$ cat config.mk
export PLATFORM = asap7
export DESIGN_NAME = corr_window_engine
export DESIGN_NICKNAME = d
export VERILOG_FILES = /design/src/rtl/corr_pkg.sv /design/src/rtl/corr_addr_gen.sv /design/src/rtl/corr_window_engine.sv
export SDC_FILE = /design/constraint.sdc
export NUM_CORES = 1
export LEC_CHECK = 0
export ABC_AREA = 1
export BUFFER_PORTS_ARGS = -buffer_cell BUFx2_ASAP7_75t_R
export CELL_PAD_IN_SITES_DETAIL_PLACEMENT = 0
export CELL_PAD_IN_SITES_GLOBAL_PLACEMENT = 2
export CORE_UTILIZATION = 41
export CORNER = TC
export DETAILED_ROUTE_END_ITERATION = 8
export PLACE_DENSITY_LB_ADDON = 0.2
export SLEW_MARGIN = 25
export SYNTH_ARGS = -nofsm -noshare
export SYNTH_HDL_FRONTEND = slang
export SYNTH_SLANG_ARGS = --single-unit
export TNS_END_PERCENT = 100
$ cat constraint.sdc
# times in ps, capacitances in fF
create_clock -name iCLK -period 1900 [get_ports iCLK]
set_input_delay 190 -clock iCLK [delete_from_list [all_inputs] [get_ports iCLK]]
set_output_delay 190 -clock iCLK [all_outputs]
set_load 3 [all_outputs]
$ cat src/rtl/corr_pkg.sv
// Shared definitions for the correlation window engine and its controller.
//   corr_state_t : engine FSM states (IDLE, RUN, DRAIN, DONE)
//   CORR_W       : width of the similarity score
//   CORR_SAT     : value at which the SAD is clamped before inversion
//   acc_width()  : SAD accumulator width for a given pixel width / pair count
package corr_pkg;

    localparam int CORR_W = 16;
    localparam logic [CORR_W-1:0] CORR_SAT = 16'hFFFF;

    typedef enum logic [1:0] {
        IDLE,
        RUN,
        DRAIN,
        DONE
    } corr_state_t;

    // One guard bit above the exact worst-case sum of n PIX_W-bit differences.
    function automatic int acc_width(input int pix_w, input int n);
        return pix_w + $clog2(n) + 1;
    endfunction

endpackage

$ cat src/rtl/corr_addr_gen.sv
// Window read address generator for corr_window_engine.
// Walks (col,row) over the TPL_W x TPL_H template, producing registered frame
// and template addresses plus a frame read strobe that is suppressed for
// pixels falling right of or below the frame edge.
// Ports:
//   clk, rst_n      : clock, synchronous active-low reset
//   load            : start of window; latches x/y and issues pair (0,0)
//   step            : issue the next pair of the current window
//   x, y            : window start coordinate (used when load=1)
//   frame_addr      : y*H_RES + x of the issued pixel (held when clipped)
//   frame_rd        : frame read strobe for the issued pixel
//   tpl_addr        : row*TPL_W + col, advances even for clipped pixels
//   last            : high while the final pair of the window is presented
module corr_addr_gen
    import corr_pkg::*;
#(
    parameter int H_RES   = 640,
    parameter int V_RES   = 480,
    parameter int TPL_W   = 16,
    parameter int TPL_H   = 16,
    parameter int FADDR_W = 19,
    parameter int TADDR_W = 8
) (
    input  logic               clk,
    input  logic               rst_n,
    input  logic               load,
    input  logic               step,
    input  logic [12:0]        x,
    input  logic [12:0]        y,
    output logic [FADDR_W-1:0] frame_addr,
    output logic               frame_rd,
    output logic [TADDR_W-1:0] tpl_addr,
    output logic               last
);

    localparam int CW = $clog2(TPL_W);
    localparam int RW = $clog2(TPL_H);

    logic [12:0]        base_x;
    logic [12:0]        base_y;
    logic [CW-1:0]      col;
    logic [RW-1:0]      row;

    logic [12:0]        cur_x;
    logic [12:0]        cur_y;
    logic [CW-1:0]      cur_col;
    logic [RW-1:0]      cur_row;
    logic [13:0]        px;
    logic [13:0]        py;
    logic               in_frame;
    logic               last_pair;
    logic               col_wrap;
    logic [FADDR_W-1:0] lin_addr;
    logic [TADDR_W-1:0] tpl_lin;

    // On load the first pair is issued straight from the start inputs so the
    // first read appears in the cycle right after the start is accepted; the
    // counters therefore always hold the next pair to issue.
    always_comb begin
        cur_x     = load ? x : base_x;
        cur_y     = load ? y : base_y;
        cur_col   = load ? '0 : col;
        cur_row   = load ? '0 : row;
        px        = {1'b0, cur_x} + 14'(cur_col);
        py        = {1'b0, cur_y} + 14'(cur_row);
        in_frame  = (px < 14'(H_RES)) && (py < 14'(V_RES));
        col_wrap  = (cur_col == CW'(TPL_W - 1));
        last_pair = col_wrap && (cur_row == RW'(TPL_H - 1));
        lin_addr  = FADDR_W'(py) * FADDR_W'(H_RES) + FADDR_W'(px);
        tpl_lin   = TADDR_W'(cur_row) * TADDR_W'(TPL_W) + TADDR_W'(cur_col);
    end

    always_ff @(posedge clk) begin
        if (!rst_n) begin
            base_x     <= '0;
            base_y     <= '0;
            col        <= '0;
            row        <= '0;
            frame_addr <= '0;
            frame_rd   <= 1'b0;
            tpl_addr   <= '0;
            last       <= 1'b0;
        end else begin
            frame_rd <= 1'b0;
            last     <= 1'b0;
            if (load || step) begin
                if (load) begin
                    base_x <= x;
                    base_y <= y;
                end
                frame_rd <= in_frame;
                if (in_frame) begin
                    frame_addr <= lin_addr;
                end
                tpl_addr <= tpl_lin;
                last     <= last_pair;
                if (col_wrap) begin
                    col <= '0;
                    row <= cur_row + RW'(1);
                end else begin
                    col <= cur_col + CW'(1);
                    row <= cur_row;
                end
            end
        end
    end

endmodule

$ cat src/rtl/corr_window_engine.sv
// Correlation window engine: for each accepted start (iX,iY) reads a
// TPL_W x TPL_H window of the frame and the template, accumulates the sum of
// absolute differences and reports 16'hFFFF - sat16(SAD) with a one-cycle
// oCorrFinished pulse. Pixels outside the frame read as 0 without a frame
// access.
// Optional feature macro: CORR_SAT_FLAG_EN adds oCorrSat (SAD saturated).
// Ports:
//   iCLK, iRST       : clock, synchronous active-low reset
//   iStart, iX, iY   : window start request, accepted only while oReady=1
//   oReady           : engine idle
//   oFrameAddr/oFrameRd, iFrameData : frame buffer read port (1-cycle latency)
//   oTplAddr, iTplData               : template read port (1-cycle latency)
//   oCorr, oCorrFinished             : score and its completion pulse
//   oCorrSat (optional)              : score was forced to 0 by saturation
module corr_window_engine
    import corr_pkg::*;
#(
    parameter int H_RES   = 640,
    parameter int V_RES   = 480,
    parameter int TPL_W   = 16,
    parameter int TPL_H   = 16,
    parameter int PIX_W   = 8,
    parameter int FADDR_W = 19,
    parameter int TADDR_W = 8
) (
    input  logic               iCLK,
    input  logic               iRST,
    input  logic               iStart,
    input  logic [12:0]        iX,
    input  logic [12:0]        iY,
    output logic               oReady,
    output logic [FADDR_W-1:0] oFrameAddr,
    output logic               oFrameRd,
    input  logic [PIX_W-1:0]   iFrameData,
    output logic [TADDR_W-1:0] oTplAddr,
    input  logic [PIX_W-1:0]   iTplData,
    output logic [CORR_W-1:0]  oCorr,
    output logic               oCorrFinished
`ifdef CORR_SAT_FLAG_EN
    ,
    output logic               oCorrSat
`endif
);

    localparam int ACC_W = acc_width(PIX_W, TPL_W * TPL_H);
    localparam int CMP_W = (ACC_W > CORR_W) ? ACC_W : CORR_W;

    corr_state_t       state;
    logic              load;
    logic              step;
    logic              last;
    logic              acc_vld;
    logic              acc_inb;
    logic [ACC_W-1:0]  acc;
    logic [ACC_W-1:0]  acc_next;
    logic [PIX_W-1:0]  frame_pix;
    logic [PIX_W-1:0]  abs_diff;
    logic [CMP_W-1:0]  acc_ext;
    logic              over;
    logic [CORR_W-1:0] sad16;

    corr_addr_gen #(
        .H_RES  (H_RES),
        .V_RES  (V_RES),
        .TPL_W  (TPL_W),
        .TPL_H  (TPL_H),
        .FADDR_W(FADDR_W),
        .TADDR_W(TADDR_W)
    ) u_addr_gen (
        .clk       (iCLK),
        .rst_n     (iRST),
        .load      (load),
        .step      (step),
        .x         (iX),
        .y         (iY),
        .frame_addr(oFrameAddr),
        .frame_rd  (oFrameRd),
        .tpl_addr  (oTplAddr),
        .last      (last)
    );

    // acc_vld/acc_inb trail the presented pair by one cycle so they line up
    // with the returned data; clipped pairs substitute a 0 frame pixel.
    always_comb begin
        load      = (state == IDLE) && iStart;
        step      = (state == RUN) && !last;
        frame_pix = acc_inb ? iFrameData : '0;
        abs_diff  = (frame_pix >= iTplData) ? (frame_pix - iTplData)
                                            : (iTplData - frame_pix);
        acc_next  = acc_vld ? (acc + ACC_W'(abs_diff)) : acc;
        acc_ext   = CMP_W'(acc_next);
        over      = acc_ext > CMP_W'(CORR_SAT);
        sad16     = over ? CORR_SAT : acc_ext[CORR_W-1:0];
    end

    // The score is taken from acc_next in DRAIN so the last pair, returned
    // in that same cycle, is included and the pulse lands in DONE.
    always_ff @(posedge iCLK) begin
        if (!iRST) begin
            state         <= IDLE;
            oReady        <= 1'b1;
            oCorr         <= '0;
            oCorrFinished <= 1'b0;
            acc_vld       <= 1'b0;
            acc_inb       <= 1'b0;
            acc           <= '0;
`ifdef CORR_SAT_FLAG_EN
            oCorrSat      <= 1'b0;
`endif
        end else begin
            oCorrFinished <= 1'b0;
            acc_vld       <= (state == RUN);
            acc_inb       <= oFrameRd;
            acc           <= acc_next;
            case (state)
                IDLE: begin
                    if (iStart) begin
                        acc    <= '0;
                        oReady <= 1'b0;
                        state  <= RUN;
                    end
                end
                RUN: begin
                    if (last) begin
                        state <= DRAIN;
                    end
                end
                DRAIN: begin
                    oCorr         <= CORR_SAT - sad16;
                    oCorrFinished <= 1'b1;
`ifdef CORR_SAT_FLAG_EN
                    oCorrSat      <= over;
`endif
                    state         <= DONE;
                end
                DONE: begin
                    oReady <= 1'b1;
                    state  <= IDLE;
                end
                default: begin
                    oReady <= 1'b1;
                    state  <= IDLE;
                end
            endcase
        end
    end

endmodule

==> results of run 1 <==
[cells in the final DEF, fill, tap and decap left out, types with 2 or more instances in the layout]
| cell type | count |
|---|---|
| INVx3 | 2 |
| INVx5 | 2 |
| BUFx4 | 9 |
| NOR2x2 | 5 |
| INVx2 | 5 |
| NAND2x2 | 20 |
| AND3x1 | 21 |
| BUFx2 | 90 |
| OR3x1 | 6 |
| CKINVDCx5p33 | 2 |
| XOR2x2 | 43 |
| OAI21x1 | 81 |
| BUFx12 | 2 |
| INVx1 | 212 |
| NAND3x1 | 26 |
| NOR3x1 | 10 |
| AND4x1 | 6 |
| NOR2x1 | 123 |
| AOI21x1 | 99 |
| XNOR2x2 | 12 |
| AO21x1 | 65 |
| NAND2x1 | 111 |
| OA21x2 | 40 |
| AND2x2 | 41 |
| OA211x2 | 3 |
| OAI22x1 | 6 |
| BUFx3 | 2 |
| DFFHQNx1 | 102 |
| FAx1 | 7 |
[worst paths after layout]
| path | startpoint | cells after the start | endpoint | slack, ps |
|---|---|---|---|---|
| min reg2reg | u_addr_gen.frame_addr[4] | 1 | u_addr_gen.frame_addr[4] | 52 |
| min | u_addr_gen.frame_addr[4] | 1 | u_addr_gen.frame_addr[4] | 52 |
| max | iStart | 22 | u_addr_gen.frame_addr[17] | 1035 |
| max reg2reg | state[0] | 21 | u_addr_gen.frame_addr[17] | 1102 |
[power by group through the flow]
stage          logic [uW]  registers (uW)  clock network, uW
3_5_place_dp         59.6            70.2                  0
4_1_cts              59.7            67.3               42.5
3_3_place_gp         59.6            70.2                  0
5_1_grt              63.0            67.4               44.4
2_1_floorplan        53.8            69.9                  0
6_report             59.4            67.3               41.4
[area by class of cell]
cell class / count / share of cell area [%]
clock inverters: 5 / 0.881
well taps: 126 / 2.77
multi-input cells: 730 / 60.0
inverters: 219 / 7.35
flip-flops and latches: 102 / 22.5
clock buffers: 11 / 1.11
repair buffers: 94 / 5.44
[critical path, stage by stage]
cell,delay [ps]
BUFx2,36
NAND3x2,61
BUFx12,49
NAND2x1,29
NOR2x1,23
INVx1,13
NAND2x1,20
NOR2x1,15
AOI21x1,26
XOR2x2,39
XOR2x2,32
FAx1,40
INVx1,34
FAx1,93
INVx1,42
NAND3x1,37
AOI21x1,16
AOI21x1,20
AOI21x1,22
NAND2x1,29
XOR2x2,33
AOI21x1,11
[metrics by stage]
step	utilization (%)	cell area [sq um]	total power [uW]
after CTS	45.2	132	170
after global placement	44.3	129	130
after detailed placement	44.3	129	130
final	45.3	132	168
after global routing	45.3	132	175
after floorplan	-	122	124
[sequential cells by signal (all words and copies together), names as in the netlist, 2 cells and up]
| signal | flops |
|---|---|
| u_addr_gen.col | 4 |
| oCorr | 16 |
| u_addr_gen.row | 4 |
| u_addr_gen.tpl_addr | 8 |
| u_addr_gen.base_x | 13 |
| state | 2 |
| acc | 17 |
| u_addr_gen.base_y | 13 |
| u_addr_gen.frame_addr | 19 |
[cell families (layout without fill, tap and decap cells)]
kind of cell             Yosys count  count (layout)  synth area share [%]
AND/OR/NAND/NOR                  372             372                  30.3
XOR/XNOR                          55              55                  7.24
flip-flops                       102             102                  24.4
adder cells (fa/ha/maj)            7               7                  1.17
buffers and inverters            249             329                  10.3
AO/OA/AOI/OAI                    296             296                  26.5
[routing by layer]
layer	vias up	wire (um)	global-route usage, %
M6	0	0	0
M4	65	110	1.70
M2	4373	955	17.9
M1	3517	-	-
M3	240	1110	15.8
M7	-	0	0
M5	0	57	1.69
==> impl_metrics.ini, run 1 <==
[status]
status = finished, final reports clean

[logic_synthesis]
synth.largest_area_cell = DFFHQNx1
syn_inst = 1081
synth_common_cells = INVx1 (213), NOR2x1 (123), NAND2x1 (111), DFFHQNx1 (102), AOI21x1 (99)
ys_types = 34
synth_top_area_share_pct = 24.4
synth_seq_cells = 102
syn_area_per_cell_sq_um = 0.113
netlist_area_sq_um = 122
ys_seq_area_share_pct = 24.4
synth_async_sr_flop_share_pct = 0
yosysWarningCount = 1
synth.most_common_cell = INVx1
ys.flop_type = DFFHQNx1
syn_nets = 1133
synth_top_cells_by_area = DFFHQNx1 (24%), AOI21x1 (9.5%), NOR2x1 (8.8%)

[timing]
worst_slack_ps = 1035
drv_slew = 0
final_hold_viol_count = 0
whs_ps = 52.0
rsz0062_at_grt = no
fin_crit_sh_pct = 45.5
relSlewSlack_pct = 38.7
tightest_slew_ps = 196
fin_skew_ps = 6.83
max_freq_ghz = 1.16
final.setup.tns_ps = 0
setup_viol = 0
period_minus_slack_ps = 865

[detailed_routing]
vias_per_cell = 6.37
drt_iter0_drc = 118
routed_wl_um = 2230
drc = 0
wl_per_cell_um = 1.73
vias = 8195
drtPass1Iterations = 2
route.antenna.remaining_nets = 0

[worst_setup_path]
startpoint_type = primary input
worstPathRequired_ps = 1954
critPathCaptureType = register
worstSetupPathType = in -> reg
cp.arrival_ps = 919
worstPathMaxFanout = 17

[power]
p_sw_share_pct = 36.2
p_leak_uw = 0.113
p_comb_share_pct = 35.4
internal-power_uw = 107
ir_drop_v = 0.000363
p_seq_share_pct = 40.0
clkPwrFrac_pct = 24.6
switchingPower_uw = 60.9
powerDensity_nw_per_um2 = 1270

[place]
dp_hpwl_um = 1790
place_inst = 1269
portBuffers = 90
pre_cts_ws_ps = 902
gp_congestion = 0.541

[clock_network]
cts_root_buf = BUFx4
h-tree-depth = 3
post_cts_resized = 0
postCtsSetupBuffers = 0
insertion_delay_ps = 71
cts_tree = done
hold_buffers = 0
clkTransAtPathRegs_ps = 31
clkSinkCount = 102
clk_path_buf_depth = 2
cts_made_buffers = 9

[global_routing]
track_usage_pct = 7.66
grt_max_degree = 50
grt_pass1_wl_um = 3710
grt_pass1_vias = 7796
grt_overflow = 0

[layout]
finalNetCount = 1208
syn_to_final_growth_pct = 8.79
finalNonFillerCells = 1287
multi_input_comb_area_sq_um = 79.5
num-fill-cells = 1680
register_area_sq_um = 29.7
antennaDiodeCount = 0
drive_above_1_share_pct = 24.5

[run]
drv_cap = 0

[die]
die_area_sq_um = 370
die_h_um = 19.2
start_util_pct = 41.7
coreArea_sq_um = 292
row_count = 63
io_pins = 91
die_w_um = 19.2

[worst_hold_path]
hold_path_class = reg -> reg
(Power assumes the default switching activity.)
==> inputs of run 2 (changes only) <==
--- a/config.mk
+++ b/config.mk
@@ -9,7 +9,7 @@
 export BUFFER_PORTS_ARGS = -buffer_cell BUFx2_ASAP7_75t_R
 export CELL_PAD_IN_SITES_DETAIL_PLACEMENT = 0
 export CELL_PAD_IN_SITES_GLOBAL_PLACEMENT = 2
-export CORE_UTILIZATION = 41
+export CORE_UTILIZATION = 35
 export CORNER = TC
 export DETAILED_ROUTE_END_ITERATION = 8
 export PLACE_DENSITY_LB_ADDON = 0.2
==> constraint.sdc (replaced) <==
# times in ps, capacitances in fF
create_clock -name iCLK -period 701 [get_ports iCLK]
set_input_delay 70.1 -clock iCLK [delete_from_list [all_inputs] [get_ports iCLK]]
set_output_delay 70.1 -clock iCLK [all_outputs]
set_load 3 [all_outputs]
==> run 2 against run 1 <==
Effect of this change: worst hold slack got worse by 30 ps; via count decreased by 0.92%; power increased to 2.8 times the previous value; cell area increased by 1.1%; wire length increased by 4.3%; first-iteration DRC count increased by 1.7%; clock skew increased by 0.29 ps; sequential share of layout area decreased by 0.23 points; largest cell class unchanged.
==> impl_metrics.ini, run 2 (synthesized netlist as in run 1, its figures left out) <==
[power]
p_seq_share_pct = 38.6
powerDensity_nw_per_um2 = 3530
internal-power_uw = 304
ir_drop_v = 0.00114
p_comb_share_pct = 34.7
p_leak_uw = 0.115
clkPwrFrac_pct = 26.8
power_uw = 473
p_sw_share_pct = 35.7
switchingPower_uw = 169

[layout]
antennaDiodeCount = 0
reg_top3 = u_addr_gen.frame_addr (19), acc (17), oCorr (16)
num-fill-cells = 1890
largest_reg_flops = 19
syn_to_final_growth_pct = 10.0
finalNetCount = 1218
largest-register = u_addr_gen.frame_addr
final_common_cell = INVx1
final_cell_mix = INVx1 (212), NOR2x1 (123), NAND2x1 (109)
drive_above_1_share_pct = 25.4

[die]
die_h_um = 20.7
io_pins = 91
start_util_pct = 35.7
coreArea_sq_um = 341
die_area_sq_um = 426
die_w_um = 20.7
row_count = 68

[worst_setup_path]
startpoint_type = register
r2r_end = u_addr_gen.frame_addr[17]
worstPathRequired_ps = 756
rrSetupSlack_ps = 32
rr_startpoint = state[0]
cp.arrival_ps = 725
worstPathMaxFanout = 7
ff2ff_path_depth = 20
worstSetupPathType = reg -> reg
critPathCaptureType = register

[clock_network]
clkTransAtPathRegs_ps = 35
clkSinkCount = 102
cts_tree = done
clk_path_buf_depth = 2
cts_root_buf = BUFx4
cts_made_buffers = 9
insertion_delay_ps = 72
h-tree-depth = 3

[timing]
fin_crit_sh_pct = 95.5
drv_slew = 0
max_freq_ghz = 1.49
relSlewSlack_pct = 39.7
rsz0062_at_grt = no
setup_viol = 0
fin_skew_ps = 7.12
tightest_slew_ps = 193
period_minus_slack_ps = 669
final_hold_viol_count = 0
final.setup.tns_ps = 0

[detailed_routing]
vias = 8120
routed_wl_um = 2320
route.antenna.remaining_nets = 0
drt_iter0_drc = 120
vias_per_cell = 6.21
drtPass1Iterations = 3
drc = 0
wl_per_cell_um = 1.78

[place]
dp_hpwl_um = 1930
portBuffers = 90
gp_congestion = 0.541

[worst_hold_path]
hold_path_class = in -> reg
hold_path.startpoint = iY[2]
hold_end = u_addr_gen.base_y[2]
min_path_cells = 3

[status]
status = finished, final reports clean

[run]
drv_cap = 0

[global_routing]
grt_pass1_vias = 7852
grt_overflow = 0
grt_max_degree = 37
track_usage_pct = 6.83
grt_pass1_wl_um = 3800
[run 2: cell count changes in the layout (fill, tap and decap cells not counted), sizes merged]
cell  change
BUF      +10
[run 2: critical path, cell delays in order (launching register included)]
cell and delay [ps]:
DFFHQNx2 87, NAND3x2 45, NAND2x1 20, BUFx3 29, OAI21x1 14, OAI21x1 20
INVx1 15, AOI21x1 20, XOR2x2 46, XOR2x2 31, FAx1 35, INVx1 34
FAx1 56, INVx1 31, NAND3x1 32, AOI21x1 16, AOI21x1 19, AOI21x1 22
NAND2x1 30, XOR2x2 33, AOI21x1 11
[run 2: power by group through the flow]
stage          Sequential, uW  Combinational [uW]  Clock [uW]
6_report                  182                 164         127
5_1_grt                   183                 174         135
4_1_cts                   182                 166         129
3_5_place_dp              190                 165           0
3_3_place_gp              190                 165           0
2_1_floorplan             189                 146           0
[run 2: worst max-delay path by stage]
stage / start / end / slack (ps)
after floorplan: state[1] / u_addr_gen.frame_addr[17] / 20
after global placement: state[0] / u_addr_gen.frame_addr[17] / 25
after detailed placement: state[0] / u_addr_gen.frame_addr[17] / 18
after CTS: state[0] / u_addr_gen.frame_addr[17] / 11
after global routing: state[0] / u_addr_gen.frame_addr[17] / 0.5
final: state[0] / u_addr_gen.frame_addr[17] / 32
[run 2: final cells by class]
class	instances	area, sq um	share of cell area, %
clock buffer	11	1.79	1.34
clock inverter	5	1.21	0.903
inverter	219	9.74	7.27
multi-input combinational	730	79.6	59.4
sequential	102	29.8	22.2
tap	136	3.97	2.96
timing repair buffer	104	7.90	5.90
[run 2: per-stage QoR]
stage	area, sq um	setup WS, ps	hold slack (ps)	util [%]	cells
after global placement	131	24.5	52.7	38.3	1290
after floorplan	122	20.1	51.1	-	1081
final	134	31.9	22.2	39.3	1307
after detailed placement	131	17.6	52.6	38.3	1290
after CTS	134	10.9	17.1	39.2	1306
after global routing	134	0.480	16.4	39.3	1307
[run 2: timing repair]
action / in CTS / in global routing
hold buffers: 0 / 0
setup endpoints to repair: 0 / 3
setup buffers: 0 / 1
gates resized for setup: 0 / 4
[run 2: per-layer routing]
metal	track usage (%)	routed length, um	up-vias
M6	0	0	0
M4	1.84	92	48
M2	16.7	1110	4351
M3	13.2	1070	183
M1	-	-	3538
M5	1.45	48	0
M7	0	0	-
==> inputs of run 3 (changes only) <==
--- a/config.mk
+++ b/config.mk
@@ -13,6 +13,7 @@
 export CORNER = TC
 export DETAILED_ROUTE_END_ITERATION = 8
 export PLACE_DENSITY_LB_ADDON = 0.2
+export RECOVER_POWER = 25
 export SLEW_MARGIN = 25
 export SYNTH_ARGS = -nofsm -noshare
 export SYNTH_HDL_FRONTEND = slang
==> run 3 against run 2 <==
Effect of this change: the flow now finishes with violations (max-slew violations); critical path depth unchanged; global-route usage unchanged; power is essentially flat; register-to-register slack gained 4 ps; largest power group unchanged; clock skew grew 0.10 ps; sequential share of layout area barely moved; first-iteration DRC count shrank 2.5%; final cell count unchanged.
==> impl_metrics.ini, run 3 (synthesized netlist as in run 1, its figures left out) <==
[global_routing]
grt_use_m3_pct = 13.2
m4_usage_pct = 1.84
grt_overflow = 0
grt_max_degree = 37
track_usage_pct = 6.83
grt_pass1_vias = 7852
grt.busiest_layer = M2
grt_pass1_wl_um = 3800
m2_usage_pct = 16.7

[power]
powerDensity_nw_per_um2 = 3530
ir_drop_v = 0.00115
p_sw_share_pct = 35.6
internal-power_uw = 304
clkPwrFrac_pct = 26.8
p_seq_share_pct = 38.5
switchingPower_uw = 169
p_comb_share_pct = 34.7
p_leak_uw = 0.115

[worst_setup_path]
cpMostUsedCell = AOI21x1
cp.depth = 20
ff2ff_path_depth = 20
critPathCaptureType = register
r2r_end = u_addr_gen.frame_addr[17]
path_delay_family = simple AND/OR/NAND/NOR gates
cp_num_buf_inv = 4
max_stage_delay_ps = 85
startpoint = state[0]
cp-endpoint = u_addr_gen.frame_addr[17]
slowest_stage = DFFHQNx2
rr_startpoint = state[0]
crit_chain = NAND3x2, NAND2x1, BUFx3, OAI21x1, OAI21x1, INVx1, AOI21x1, XOR2x2, XOR2x2, FAx1, INVx1, FAx1, INVx1, NAND3x1, AOI21x1, AOI21x1, AOI21x1, NAND2x1, XOR2x2, AOI21x1
cp.arrival_ps = 721
worstSetupPathType = reg -> reg
startpoint_type = register
rrSetupSlack_ps = 36
worstPathMaxFanout = 7
worstPathRequired_ps = 756

[die]
start_util_pct = 35.7
die_w_um = 20.7
coreArea_sq_um = 341
die_h_um = 20.7
io_pins = 91
die_area_sq_um = 426
row_count = 68

[detailed_routing]
route.antenna.remaining_nets = 0
drc = 0
wl_per_cell_um = 1.78
drtPass1Iterations = 3
vias = 8122
vias_per_cell = 6.21
drt_iter0_drc = 117
routed_wl_um = 2320

[clock_network]
cts_tree = done
insertion_delay_ps = 72
clkTransAtPathRegs_ps = 35
cts_root_buf = BUFx4
h-tree-depth = 3
clk_path_buf_depth = 2
clkSinkCount = 102
cts_made_buffers = 9

[timing]
rsz0062_at_grt = no
fin_crit_sh_pct = 94.9
setup_viol = 0
fin_skew_ps = 7.22
final.setup.tns_ps = 0
whs_ps = 22.0
final_hold_viol_count = 0
tightest_slew_ps = 368
max_freq_ghz = 1.50
drv_slew = 32
relSlewSlack_pct = -14.9
period_minus_slack_ps = 665

[worst_hold_path]
min_path_cells = 3
hold_path_class = in -> reg

[layout]
multi_input_comb_area_sq_um = 79.5
syn_to_final_growth_pct = 9.95
largest_reg_flops = 19
register_area_sq_um = 29.8
finalNetCount = 1218
drive_above_1_share_pct = 25.3
num-fill-cells = 1890
reg_top3 = u_addr_gen.frame_addr (19), acc (17), oCorr (16)
largest-register = u_addr_gen.frame_addr
final_cell_mix = INVx1 (213), NOR2x1 (123), NAND2x1 (110)
antennaDiodeCount = 0
final_common_cell = INVx1

[place]
gp_congestion = 0.541
portBuffers = 90
dp_hpwl_um = 1930

[status]
violations = max-slew violations
status = finished with violations

[run]
drv_cap = 0
==> run 3: changes by cell type in the layout (fill, tap and decap cells not counted) <==
cell     previous run  this run
BUFx2              90        91
INVx2               5         4
BUFx3              12        11
INVx1             212       213
NAND2x2            22        21
NAND2x1           109       110
==> run 3: timing repair <==
item                                    4_1_cts  5_1_grt
gates resized for setup                       0        4
endpoints found under the setup margin        0        3
setup buffers                                 0        1
hold buffers                                  0        0
==> run 3: worst min path at each step <==
stage	end	slack, ps	from
2_1_floorplan	u_addr_gen.frame_addr[1]	51	u_addr_gen.frame_addr[1]
4_1_cts	u_addr_gen.base_y[2]	17	iY[2]
5_1_grt	u_addr_gen.base_y[2]	16	iY[2]
3_5_place_dp	u_addr_gen.frame_addr[2]	53	u_addr_gen.frame_addr[2]
3_3_place_gp	u_addr_gen.frame_addr[2]	53	u_addr_gen.frame_addr[2]
6_report	u_addr_gen.base_y[2]	22	iY[2]
==> run 3: area by class of cell <==
class / count / area share [%]
Clock buffer: 11 / 1.34
Sequential cell: 102 / 22.2
Clock inverter: 5 / 0.904
Inverter: 219 / 7.26
Timing Repair Buffer: 104 / 5.89
Multi-Input combinational cell: 730 / 59.4
Tap cell: 136 / 2.96
==> run 3: per-stage QoR <==
step / utilization, % / std cells / cell area [sq um] / setup slack, ps / power [uW]
final: 39.3 / 1307 / 134 / 35.8 / 473
after global routing: 39.3 / 1307 / 134 / 4.80 / 491
after CTS: 39.2 / 1306 / 134 / 10.9 / 477
after detailed placement: 38.3 / 1290 / 131 / 17.6 / 355
after global placement: 38.3 / 1290 / 131 / 24.5 / 355
after floorplan: - / 1081 / 122 / 20.1 / 335
==> run 3: tightest hold or removal path, delay by kind of cell <==
family	cells	cell delay, ps
simple gates	1	9
buf+inv	1	18
compound gates	1	16
==> run 3: power groups by stage <==
stage / logic [uW] / registers [uW] / clock network (uW)
after floorplan: 146 / 189 / 0
after global placement: 165 / 190 / 0
after detailed placement: 165 / 190 / 0
after CTS: 166 / 182 / 129
after global routing: 174 / 183 / 135
final: 164 / 182 / 127
==> run 3: routing by layer <==
layer / vias to the layer above / wire length [um] / part of all wire (%)
M1: 3537 / - / -
M2: 4352 / 1110 / 48
M3: 185 / 1070 / 46
M4: 48 / 91 / 3.9
M5: 0 / 48 / 2.1
M6: 0 / 0 / 0
M7: - / 0 / 0
